**src/rtl/dds_param_scheduler_pkg.sv**
```systemverilog
// Shared types and defaults for the timed DDS parameter scheduler.
package dds_param_scheduler_pkg;
  localparam int MAC_LATENCY_DEF = 4;
  localparam int TS_W_DEF        = 48;
  localparam int OFS_W           = 48;
  localparam int FREQ_W          = 48;
  localparam int PHASE_W         = 14;

  typedef enum logic {IDLE = 1'b0, WAIT = 1'b1} state_t;

  // One held event; the time field is kept at MAC offset width since it only feeds mac_a.
  typedef struct packed {
    logic [OFS_W-1:0]   at;
    logic [FREQ_W-1:0]  freq;
    logic [PHASE_W-1:0] phase;
    logic               coherent;
  } evt_t;
endpackage

```
**src/rtl/dds_ts_counter.sv**
```systemverilog
// Free-running timestamp counter with run enable and synchronous clear.
module dds_ts_counter #(
  parameter int W = 48
)(
  input  logic         clk,
  input  logic         resetn,
  input  logic         run,
  input  logic         clear,
  output logic [W-1:0] count,
  output logic [W-1:0] count_next
);
  always_comb begin
    count_next = count;
    if (clear)    count_next = '0;
    else if (run) count_next = count + W'(1);
  end

  always_ff @(posedge clk or negedge resetn) begin
    if (!resetn) count <= '0;
    else         count <= count_next;
  end
endmodule

```
**src/rtl/dds_param_scheduler.sv**
```systemverilog
// Holds one timed parameter event and loads it into the MAC operands so that it
// lands on the MAC output exactly at evt_time.
module dds_param_scheduler
  import dds_param_scheduler_pkg::*;
#(
  parameter int MAC_LATENCY = MAC_LATENCY_DEF,
  parameter int TS_W        = TS_W_DEF
)(
  input  logic                clk,
  input  logic                resetn,
  input  logic                ts_run,
  input  logic                ts_clear,
  input  logic                evt_valid,
  output logic                evt_ready,
  input  logic [TS_W-1:0]     evt_time,
  input  logic [FREQ_W-1:0]   evt_freq,
  input  logic [PHASE_W-1:0]  evt_phase,
  input  logic                evt_coherent,
  input  logic                flush,
  output logic [OFS_W-1:0]    mac_a,
  output logic [FREQ_W-1:0]   mac_b,
  output logic [PHASE_W-1:0]  mac_c,
  output logic [TS_W-1:0]     mac_d,
  output logic                applied,
  output logic                late,
  output logic [15:0]         late_count
);
  localparam logic [TS_W-1:0] LAT = TS_W'(MAC_LATENCY);

  state_t          state, state_nxt;
  evt_t            held;
  logic [TS_W-1:0] target, d_next;
  logic            held_late, first, alive;
  logic            accept, load, load_late;

  dds_ts_counter #(.W(TS_W)) u_cnt (
    .clk        (clk),
    .resetn     (resetn),
    .run        (ts_run),
    .clear      (ts_clear),
    .count      (mac_d),
    .count_next (d_next)
  );

  always_ff @(posedge clk or negedge resetn) begin
    if (!resetn) state <= IDLE;
    else         state <= state_nxt;
  end

  always_comb begin
    state_nxt = state;
    case (state)
      IDLE:    if (accept)        state_nxt = WAIT;
      WAIT:    if (flush || load) state_nxt = IDLE;
      default:                    state_nxt = IDLE;
    endcase
  end

  // Loading on the edge where the counter reaches target puts the operands
  // alongside mac_d == target; the late path fires only from the first WAIT cycle.
  always_comb begin
    evt_ready = alive && (state == IDLE);
    accept    = evt_valid && evt_ready && !flush;
    load      = 1'b0;
    load_late = 1'b0;
    if (state == WAIT && !flush) begin
      if (first && (held_late || mac_d >= target)) begin
        load      = 1'b1;
        load_late = 1'b1;
      end else if (d_next == target) begin
        load = 1'b1;
      end
    end
  end

  always_ff @(posedge clk or negedge resetn) begin
    if (!resetn) begin
      alive      <= 1'b0;
      first      <= 1'b0;
      held       <= '0;
      target     <= '0;
      held_late  <= 1'b0;
      mac_a      <= '0;
      mac_b      <= '0;
      mac_c      <= '0;
      applied    <= 1'b0;
      late       <= 1'b0;
      late_count <= '0;
    end else begin
      alive   <= 1'b1;
      first   <= accept;
      applied <= load;
      late    <= load_late;
      if (accept) begin
        held      <= '{at: OFS_W'(evt_time), freq: evt_freq, phase: evt_phase,
                       coherent: evt_coherent};
        target    <= evt_time - LAT;
        held_late <= (evt_time < LAT);
      end
      if (load) begin
        mac_b <= held.freq;
        mac_c <= held.phase;
        if (held.coherent) mac_a <= held.at;
      end
      if (load_late && late_count != 16'hFFFF) late_count <= late_count + 16'd1;
    end
  end
endmodule

```
**config.mk**
```make
export PLATFORM = asap7
export DESIGN_NAME = dds_param_scheduler
export DESIGN_NICKNAME = d
export VERILOG_FILES = /design/src/rtl/dds_param_scheduler_pkg.sv /design/src/rtl/dds_ts_counter.sv /design/src/rtl/dds_param_scheduler.sv
export SDC_FILE = /design/constraint.sdc
export NUM_CORES = 1
export LEC_CHECK = 0
export BUFFER_PORTS_ARGS = -buffer_cell BUFx2_ASAP7_75t_R
export CORE_AREA = 2 2 18.5 30.9
export CORNER = BC
export CTS_BUF_LIST = BUFx8_ASAP7_75t_R
export CTS_CLUSTER_DIAMETER = 30
export DETAILED_ROUTE_END_ITERATION = 10
export DIE_AREA = 0 0 20.5 32.9
export PLACE_DENSITY = 0.89
export SLEW_MARGIN = 20
export SYNTH_ARGS = -nofsm -noshare
export SYNTH_HDL_FRONTEND = slang
export SYNTH_HIERARCHICAL = 1
export SYNTH_MINIMUM_KEEP_SIZE = 0
export SYNTH_SLANG_ARGS = --single-unit
```
**constraint.sdc**
```tcl
# times in ps, capacitances in fF
create_clock -name clk -period 557 [get_ports clk]
set_clock_uncertainty 10 [all_clocks]
set_input_delay 111.4 -clock clk [delete_from_list [all_inputs] [get_ports clk]]
set_output_delay 111.4 -clock clk [all_outputs]
set_load 3 [all_outputs]
```
==> results_dict.tcl, run 1 <==
set metrics [dict create \
    netlist_area_um2 257 \
    cap_viol_max_count 0 \
    synthCells 1691 \
    synth_area_leaders "DFFASRHQNx1 (50%), XOR2x2 (4.5%), NOR2x1 (4.3%), AO21x1 (4.2%), NAND2x1 (3.9%)" \
    stdcell_area_um2 305 \
    wl_m2_um 1860 \
    die_w_um 20.5 \
    worstSetupEndpointType "flip-flop" \
    ctsHoldBuffers 0 \
    fin_setup_tns_ps 0 \
    swShare_pct 30.5 \
    post-route-util_pct 64.9 \
    postCtsSetupRepairBufs 0 \
    grt_pass1_wl_um 9570 \
    fp.dieH_um 32.9 \
    startpoint_type "flip-flop" \
    post-place-ws_ps 33.0 \
    drc 0 \
    syn_to_final_growth_pct 18.8 \
    hp-class "flip-flop to flip-flop" \
    via_count 18560 \
    initial_core_util_pct 54.7 \
    gr-usage-all-layers_pct 11.2 \
    drtIter0Drc 519 \
    synth_top_area_cell "DFFASRHQNx1" \
    coreArea_um2 470 \
    timing.fmax_ghz 1.97 \
    tritoncts "built" \
    synth_top_area_share_pct 49.8 \
    grt_pass1_vias 16910 \
    dieArea_um2 674 \
    cp.required_ps 594 \
    switching_power_uw 660 \
    wl_m3_um 3220 \
    clockBufferDepth 3 \
    ioPinCount 294 \
    place_area_um2 296 \
    root_buffer "BUFx8" \
    grt_overflow 0 \
    maxSlewViolCount 0 \
    hold_viol 0 \
    ant_nets 0 \
    antennaDiodeCount 0 \
    drive_above_1_share_pct 30.1 \
    p_seq_share_pct 46.0 \
    synth-seq-cells 337 \
    m4_length_um 1090 \
    dpl.hpwl_um 5040 \
    cts_resized 0 \
    status "complete, no violations" \
    num_rows 106 \
    synth_cell_type_count 40 \
    port_buffers 293 \
    critPathMaxFanout 30 \
    internal_power_mw 1.51 \
    clk_pin_slew_ps 13 \
    fin_ws_ps 49.1 \
    fin_nets 2418 \
    globalplace.congestion 0.649 \
    ir_drop_mv 4.06 \
    firstDrtPassIters 4 \
    vias_per_cell 7.32 \
    synth_seq_area_share_pct 49.8 \
    grt_max_degree 124 \
    criticalPathCategory "flip-flop to flip-flop" \
    layout_min_cycle_time_ps 508 \
    min-delay-start "held[78]$_DFFE_PN0P_" \
    tightest_slew_ps 265 \
    htreeDepth 2 \
    yosys_warnings 33 \
    combPwrFrac_pct 20.8 \
    wl_per_cell_um 2.55 \
    arrival_ps 545 \
    avgSynthCellArea_um2 0.152 \
    cts_buffers 37 \
    startpoint "u_cnt/count[9]$_DFF_PN0_" \
    p_clk_share_pct 33.2 \
    clk_latency_ps 63 \
    period_share_pct 91.2 \
    maxSlewHeadroom_pct 17.1 \
    regToRegStartpoint "u_cnt/count[9]$_DFF_PN0_" \
    leakage_nw 164 \
    timing.hold.ws_ps 26.3 \
    clkSinkCount 337 \
    totalWireLength_um 6460 \
    rsz0062_at_grt "false" \
    powerDensity_nw_per_um2 7110 \
    finalSetupViolCount 0 \
]
[cells in the mapped netlist, drive strengths merged]
cell type and n:
DFFASRHQN 337, INV 193, NOR2 126, AO21 123, NAND2 114, OA21 94, AND3 88, BUF 83
AOI21 73, XOR2 72, OR4 55, XNOR2 55, OR3 46, AND2 38, OR2 32, OAI21 30
AND4 29, OR5 21, AND5 14, OA211 14, AO22 13, AOI22 7, OA22 7, AO211 4
AO221 4, MAJ 4, NOR3 3, AO222 2, AO31 2, AOI221 2, OA31 2, TIEHI 2
AOI211 1, NAND3 1
[cell families (layout without fill, tap and decap cells)]
group / after synthesis / after routing / synth area share (%)
simple gates: 567 / 567 / 20.3
buf+inv: 276 / 573 / 5.73
other cells: 2 / 338 / 0.0341
xor+xnor: 127 / 127 / 7.95
fa+ha+maj: 4 / 4 / 0.204
flops: 337 / 337 / 49.8
compound gates: 378 / 378 / 16.0
[worst paths after layout]
kind                                              end  slack, ps  depth (start not counted)
min in group asynchronous  late_count[15]$_DFFE_PN0P_         38                          1
min                             mac_a[15]$_DFFE_PN0P_         26                          1
max                             mac_b[31]$_DFFE_PN0P_         49                         13
min reg2reg                     mac_a[15]$_DFFE_PN0P_         26                          1
max reg2reg                     mac_b[31]$_DFFE_PN0P_         49                         13
max in group asynchronous       mac_a[20]$_DFFE_PN0P_        322                          3
[final cells by class]
cell class	count	area, um2
clock buffers	49	8.57
repair buffers	318	24.3
inverters	193	8.47
multi-input cells	1076	114
clock inverters	13	0.671
fillers	2148	165
well taps	212	6.18
flip-flops and latches	337	128
tie cells	338	14.8
[critical path, cell delays in order, from the launching register on]
cell and delay [ps]:
DFFASRHQNx1 54, OR4x2 44, OR4x1 57, OR4x1 49
OR4x1 32, NAND2x1 15, XOR2x2 28, AND4x1 22
AND4x1 20, AND4x1 34, OA21x2 20, OA31x2 28
BUFx3 38, OA21x2 26
[flip-flops by register name, summed over array words and instances, names as in the netlist]
name,count
late_count,16
held_late,1
u_cnt/count,48
mac_b,48
first,1
alive,1
mac_a,48
mac_c,14
held,111
applied,1
late,1
target,46
state,1
[metal layers]
layer	GRT usage, %	part of all wire [%]	up-vias
M1	-	-	6553
M2	22.4	29	10222
M3	23.3	50	1546
M4	5.45	17	216
M5	3.12	3.9	11
M6	0	0.031	12
M7	0.537	0.48	-
[power groups by stage]
stage	clock (mW)	combinational, mW	sequential, mW
finish	0.719	0.451	0.998
global route	0.750	0.470	1.00
CTS	0.723	0.448	0.998
detailed placement	0	0.445	1.01
global placement	0	0.439	1.01
floorplan	0	0.344	0.986
[cells in the final DEF, fill, tap and decap left out, types with 7 or more instances in the layout]
master       netlist  routed
BUFx2             79     292
OAI21x1           30      30
BUFx3              1      17
AND2x2            38      38
OR4x1             54      54
OR3x1             45      45
NAND2x1          114     113
DFFASRHQNx1      337     337
OA21x2            94      94
AOI22x1            7       7
OA22x2             7       7
XNOR2x2           52      52
BUFx8              0      49
AND3x1            88      88
OR5x1             20      20
XOR2x2            72      72
BUFx6f             3       8
OA211x2           14      14
AOI21x1           73      73
AO21x1           123     123
OR2x2             32      32
INVx1            193     201
AND5x1            14      14
AND4x1            29      29
AO22x1            13      13
NOR2x1           126     126
TIEHIx1            2     338
[through the flow]
step / total power, mW / instances
floorplan: 1.33 / 2027
global placement: 1.45 / 2473
detailed placement: 1.46 / 2473
CTS: 2.17 / 2535
global route: 2.22 / 2536
finish: 2.17 / 2536
Power figures use the tool's default switching activity.
==> run 2, diff against run 1 <==
- ABC_AREA: default -> 1
- CORE_AREA: 2 2 18.5 30.9 -> 2 2 19.9 33.5
- DIE_AREA: 0 0 20.5 32.9 -> 0 0 21.9 35.5
- PLACE_DENSITY: 0.89 -> 0.88
==> results_dict.tcl, run 2 <==
set metrics [dict create \
    status "complete, no violations" \
    clkSinkCount 337 \
    yosys_warnings 33 \
    layout_min_cycle_time_ps 449 \
    clk_latency_ps 64 \
    cts_buffers 38 \
    crit_buf_inv 5 \
    avgSynthCellArea_um2 0.143 \
    maxSlewHeadroom_pct 28.0 \
    port_buffers 293 \
    startpoint_type "input pin" \
    htreeDepth 2 \
    totalWireLength_um 7180 \
    via_count 20740 \
    powerDensity_nw_per_um2 6740 \
    synthTopCellsByCount "INVx1 (375), DFFASRHQNx1 (337), NAND2x1 (196)" \
    gr-usage-all-layers_pct 10.9 \
    hp-class "flip-flop to flip-flop" \
    num_rows 116 \
    reg2reg_depth 16 \
    ioPinCount 294 \
    synth_top_area_cell "DFFASRHQNx1" \
    drive_above_1_share_pct 27.5 \
    min-delay-start "mac_b[2]$_DFFE_PN0P_" \
    crit_top_cell "NOR2x2" \
    netlist_area_um2 305 \
    finalSetupViolCount 0 \
    m4_usage_pct 4.27 \
    ctsHoldBuffers 0 \
    coreArea_um2 558 \
    synth_ff_type "DFFASRHQNx1" \
    grt_pass1_vias 19890 \
    synthArstFlopShare_pct 100 \
    use_m2_pct 21.5 \
    post-route-util_pct 63.2 \
    ant_nets 0 \
    top_usage_layer "M3" \
    cp.required_ps 594 \
    tritoncts "built" \
    clockBufferDepth 3 \
    root_buffer "BUFx8" \
    maxSlewViolCount 0 \
    vias_per_cell 6.90 \
    dpl.hpwl_um 5700 \
    fin_nets 2862 \
    fp.dieH_um 35.5 \
    synthCells 2135 \
    worstSetupEndpointType "flip-flop" \
    antennaDiodeCount 0 \
    cap_viol_max_count 0 \
    critPathMaxFanout 30 \
    synth_seq_area_share_pct 41.9 \
    reg2reg_setup_slack_ps 110 \
    wl_per_cell_um 2.39 \
    drtIter0Drc 631 \
    grt_overflow 0 \
    yosysMostFrequentCell "INVx1" \
    syn_to_final_growth_pct 15.7 \
    endpoint "mac_b[37]$_DFFE_PN0P_" \
    tightest_slew_ps 230 \
    initial_core_util_pct 54.6 \
    leakage_nw 179 \
    slowest_stage "OR5x1" \
    largest_register_ffs 111 \
    max_stage_delay_ps 36 \
    top_register "held" \
    final_cell_mix "INVx1 (382), TIEHIx1 (338), DFFASRHQNx1 (337)" \
    dieArea_um2 777 \
    regToRegStartpoint "u_cnt/count[2]$_DFF_PN0_" \
    postCtsSetupRepairBufs 0 \
    drc 0 \
    criticalPathCategory "input pin to flip-flop" \
    clk_pin_slew_ps 12 \
    synth_cell_type_count 47 \
    synth_top_area_share_pct 41.9 \
    period_share_pct 80.6 \
    crit_cells 20 \
    fillers 2548 \
    firstDrtPassIters 4 \
    hold_viol 0 \
    startpoint "ts_run" \
    rsz0062_at_grt "false" \
    cts_resized 0 \
    die_w_um 21.9 \
    globalplace.congestion 0.607 \
    fin_total_pwr_mw 2.38 \
    fin_setup_tns_ps 0 \
    grt_pass1_wl_um 10900 \
    gr-usage-m3_pct 23.4 \
    synth_area_leaders "DFFASRHQNx1 (42%), OAI21x1 (5.7%), NAND2x1 (5.6%), INVx1 (5.4%), AO21x1 (4.9%)" \
    final_common_cell "INVx1" \
    timing.fmax_ghz 2.23 \
    grt_max_degree 115 \
    ir_drop_mv 2.95 \
    synth-seq-cells 337 \
    regToRegEndpoint "mac_b[37]$_DFFE_PN0P_" \
    path_cells "BUFx2 -> INVx3 -> NOR2x2 -> AND2x4 -> NAND2x2 -> NOR2x2 -> INVx4 -> NOR2x2 -> AO21x1 -> AOI21x1 -> XOR2x2 -> NAND2x1 -> OR5x1 -> NOR2x1 -> NAND3x1 -> AOI21x1 -> BUFx6f -> BUFx6f -> NAND2x2 -> OAI21x1" \
    arrival_ps 486 \
    cpLargestDelayFamily "simple AND/OR/NAND/NOR gates" \
]
==> run 2: cell count changes in the layout (fill, tap and decap cells not counted), moves of 58 or more <==
cell     previous run  this run
OAI21x1            30       148
NAND2x2             1        77
AND3x1             88       146
INVx1             201       382
NAND2x1           113       196
OA21x2             94        26
==> run 2: where the power goes <==
| part | total [mW] | switching [mW] | internal, mW |
|---|---|---|---|
| combinational | 0.651 | 0.388 | 0.263 |
| clock | 0.761 | 0.332 | 0.429 |
| sequential | 0.965 | 0.106 | 0.859 |
==> run 2: cells by family (layout without fill, tap and decap cells) <==
logic type / after synthesis / after routing / share of synthesized area [%]
xor gates and xnor gates: 105 / 105 / 5.53
buffers and inverters: 480 / 782 / 8.81
AOI/OAI and AO/OA: 419 / 419 / 14.5
adders and majority gates: 8 / 8 / 0.345
other: 2 / 338 / 0.0287
and+or+nand+nor: 784 / 784 / 28.9
DFF: 337 / 337 / 41.9
==> run 2: per-stage QoR <==
step	hold WS, ps	setup WS, ps	instances	cell area, um2
after floorplan	26.8	133	2471	319
after global placement	28.0	61.9	2935	342
after detailed placement	28.1	56.0	2935	342
after CTS	28.7	117	3003	352
after global routing	29.6	103	3005	353
final	28.7	108	3005	353
==> run 2: final cells by class <==
type	count	area, um2	area share (%)
Multi-Input combinational cell	1316	150	42.6
Tie cell	338	14.8	4.19
Tap cell	232	6.77	1.92
Clock buffer	52	9.10	2.58
Clock inverter	16	1.12	0.318
Inverter	389	17.4	4.95
Timing Repair Buffer	325	25.5	7.22
Sequential cell	337	128	36.2
==> run 2: metal layers <==
layer	routed length, um	vias up	part of all wire [%]
M7	0	-	0
M5	422	2	5.9
M4	943	249	13
M1	-	7547	-
M2	2150	11399	30
M6	0	0	0
M3	3670	1543	51
==> run 2: how the worst min path moves through the flow <==
stage                            end  cells after the start
3_3_place_gp   mac_b[30]$_DFFE_PN0P_                      1
4_1_cts        mac_b[11]$_DFFE_PN0P_                      1
2_1_floorplan  mac_b[10]$_DFFE_PN0P_                      1
6_report        mac_b[2]$_DFFE_PN0P_                      1
5_1_grt        mac_b[20]$_DFFE_PN0P_                      1
3_5_place_dp   mac_b[38]$_DFFE_PN0P_                      1
==> run 3, diff against run 2 <==
- ABC_AREA: 1 -> 0
- CORE_AREA: 2 2 19.9 33.5 -> 2 2 18.5 30.9
- DIE_AREA: 0 0 21.9 35.5 -> 0 0 20.5 32.9
- PLACE_DENSITY: 0.88 -> 0.89
- clock period: 557 -> 460 ps (I/O delays scaled with it)
==> results_dict.tcl, run 3 (same netlist as run 1, synthesis figures left out) <==
set metrics [dict create \
    regToRegStartpoint "u_cnt/count[14]$_DFF_PN0_" \
    antennaDiodeCount 0 \
    violations "setup timing" \
    totalWireLength_um 6520 \
    hp-class "input pin to asynchronous set/reset pin" \
    clockBufferDepth 3 \
    clk_latency_ps 63 \
    die_w_um 20.5 \
    hold_viol 0 \
    layout_min_cycle_time_ps 464 \
    reg2reg_depth 14 \
    period_share_pct 101 \
    vias_per_cell 7.22 \
    top_register "held" \
    grt_overflow 0 \
    coreArea_um2 470 \
    root_buffer "BUFx8" \
    cts_buffers 37 \
    maxSlewHeadroom_pct 40.7 \
    wl_per_cell_um 2.52 \
    grt_pass1_wl_um 9700 \
    initial_core_util_pct 54.7 \
    timing.fmax_ghz 2.16 \
    m4_length_um 1150 \
    drtIter0Drc 464 \
    fp.dieH_um 32.9 \
    fin_ws_ps -3.94 \
    via_count 18672 \
    leakage_nw 173 \
    critPathMaxFanout 16 \
    htreeDepth 2 \
    wl_m2_um 1850 \
    firstDrtPassIters 6 \
    criticalPathCategory "flip-flop to flip-flop" \
    maxSlewViolCount 0 \
    stdcell_area_um2 311 \
    cp.required_ps 497 \
    port_buffers 293 \
    ctsHoldBuffers 0 \
    post-route-util_pct 66.1 \
    wl_m3_um 3240 \
    gr-usage-all-layers_pct 11.3 \
    final_cell_mix "TIEHIx1 (338), DFFASRHQNx1 (337), BUFx2 (292)" \
    drive_above_1_share_pct 31.6 \
    tightest_slew_ps 190 \
    reg2reg_setup_slack_ps -4 \
    drc 0 \
    fin_nets 2467 \
    ir_drop_mv 5.30 \
    dpl.hpwl_um 5140 \
    worstSetupEndpointType "flip-flop" \
    timing.hold.ws_ps 13.2 \
    clkSinkCount 337 \
    largest_register_ffs 111 \
    cap_viol_max_count 0 \
    startpoint_type "flip-flop" \
    final_common_cell "TIEHIx1" \
    grt_pass1_vias 17182 \
    status "finished with violations" \
    globalplace.congestion 0.656 \
    ioPinCount 294 \
    finalSetupViolCount 27 \
    syn_to_final_growth_pct 21.0 \
    dieArea_um2 674 \
    grt_max_degree 80 \
    rsz0062_at_grt "true" \
    clk_pin_slew_ps 12 \
    place_area_um2 301 \
    powerDensity_nw_per_um2 8410 \
    arrival_ps 501 \
    num_rows 106 \
    ant_nets 0 \
    regToRegEndpoint "mac_c[12]$_DFFE_PN0P_" \
    tritoncts "built" \
]
-- run 3: worst max-delay path by stage --
stage                                    from                    end  slack [ps]
floorplan                              ts_run  mac_b[12]$_DFFE_PN0P_           2
global placement                       ts_run   mac_b[8]$_DFFE_PN0P_         -16
detailed placement                     ts_run   mac_c[3]$_DFFE_PN0P_         -21
CTS                  u_cnt/count[6]$_DFF_PN0_   mac_c[3]$_DFFE_PN0P_           4
global route         u_cnt/count[6]$_DFF_PN0_  mac_c[12]$_DFFE_PN0P_          -6
finish              u_cnt/count[14]$_DFF_PN0_  mac_c[12]$_DFFE_PN0P_          -4
-- run 3: final cells by class --
class	count	area (um2)
multi-input combinational	1076	114
inverter	193	8.47
fill	2149	159
timing repair buffer	367	29.9
sequential	337	128
tap	212	6.18
clock inverter	17	0.933
clock buffer	47	8.22
tie	338	14.8
-- run 3: critical path, stage by stage, from the launching register on --
cell,delay [ps]
DFFASRHQNx1,61
OR4x1,37
OR3x1,39
OR4x1,47
OR3x1,25
AND3x1,16
XOR2x2,26
AND4x1,20
AND4x1,24
AND4x2,33
OA21x2,18
OA31x2,24
BUFx6f,17
BUFx12f,20
OA21x2,17
-- run 3: stage by stage --
step                power [mW]  cells  setup WS (ps)  setup TNS, ps
global placement          1.75   2519          -15.6           -686
global route              2.69   2587          -6.05           -128
finish                    2.61   2587          -3.94          -44.9
CTS                       2.61   2583           3.69              0
detailed placement        1.76   2519          -21.2          -1034
floorplan                 1.61   2027           2.25              0
-- run 3: metal layers --
layer | part of all wire (%) | GRT usage, % | vias to the layer above
M3 | 50 | 23.7 | 1634
M6 | 0.046 | 0 | 2
M7 | 0.17 | 0.174 | -
M4 | 18 | 5.98 | 209
M2 | 28 | 22.4 | 10167
M5 | 4.1 | 3.17 | 4
M1 | - | - | 6656
-- run 3: where the power goes --
group	internal, mW	switching (mW)
combinational	0.290	0.255
sequential	1.05	0.160
clock	0.471	0.388
-- run 3: what timing repair did --
item,4_1_cts,5_1_grt
setup buffers,0,4
setup endpoints to repair,0,45
gates resized for setup,0,8
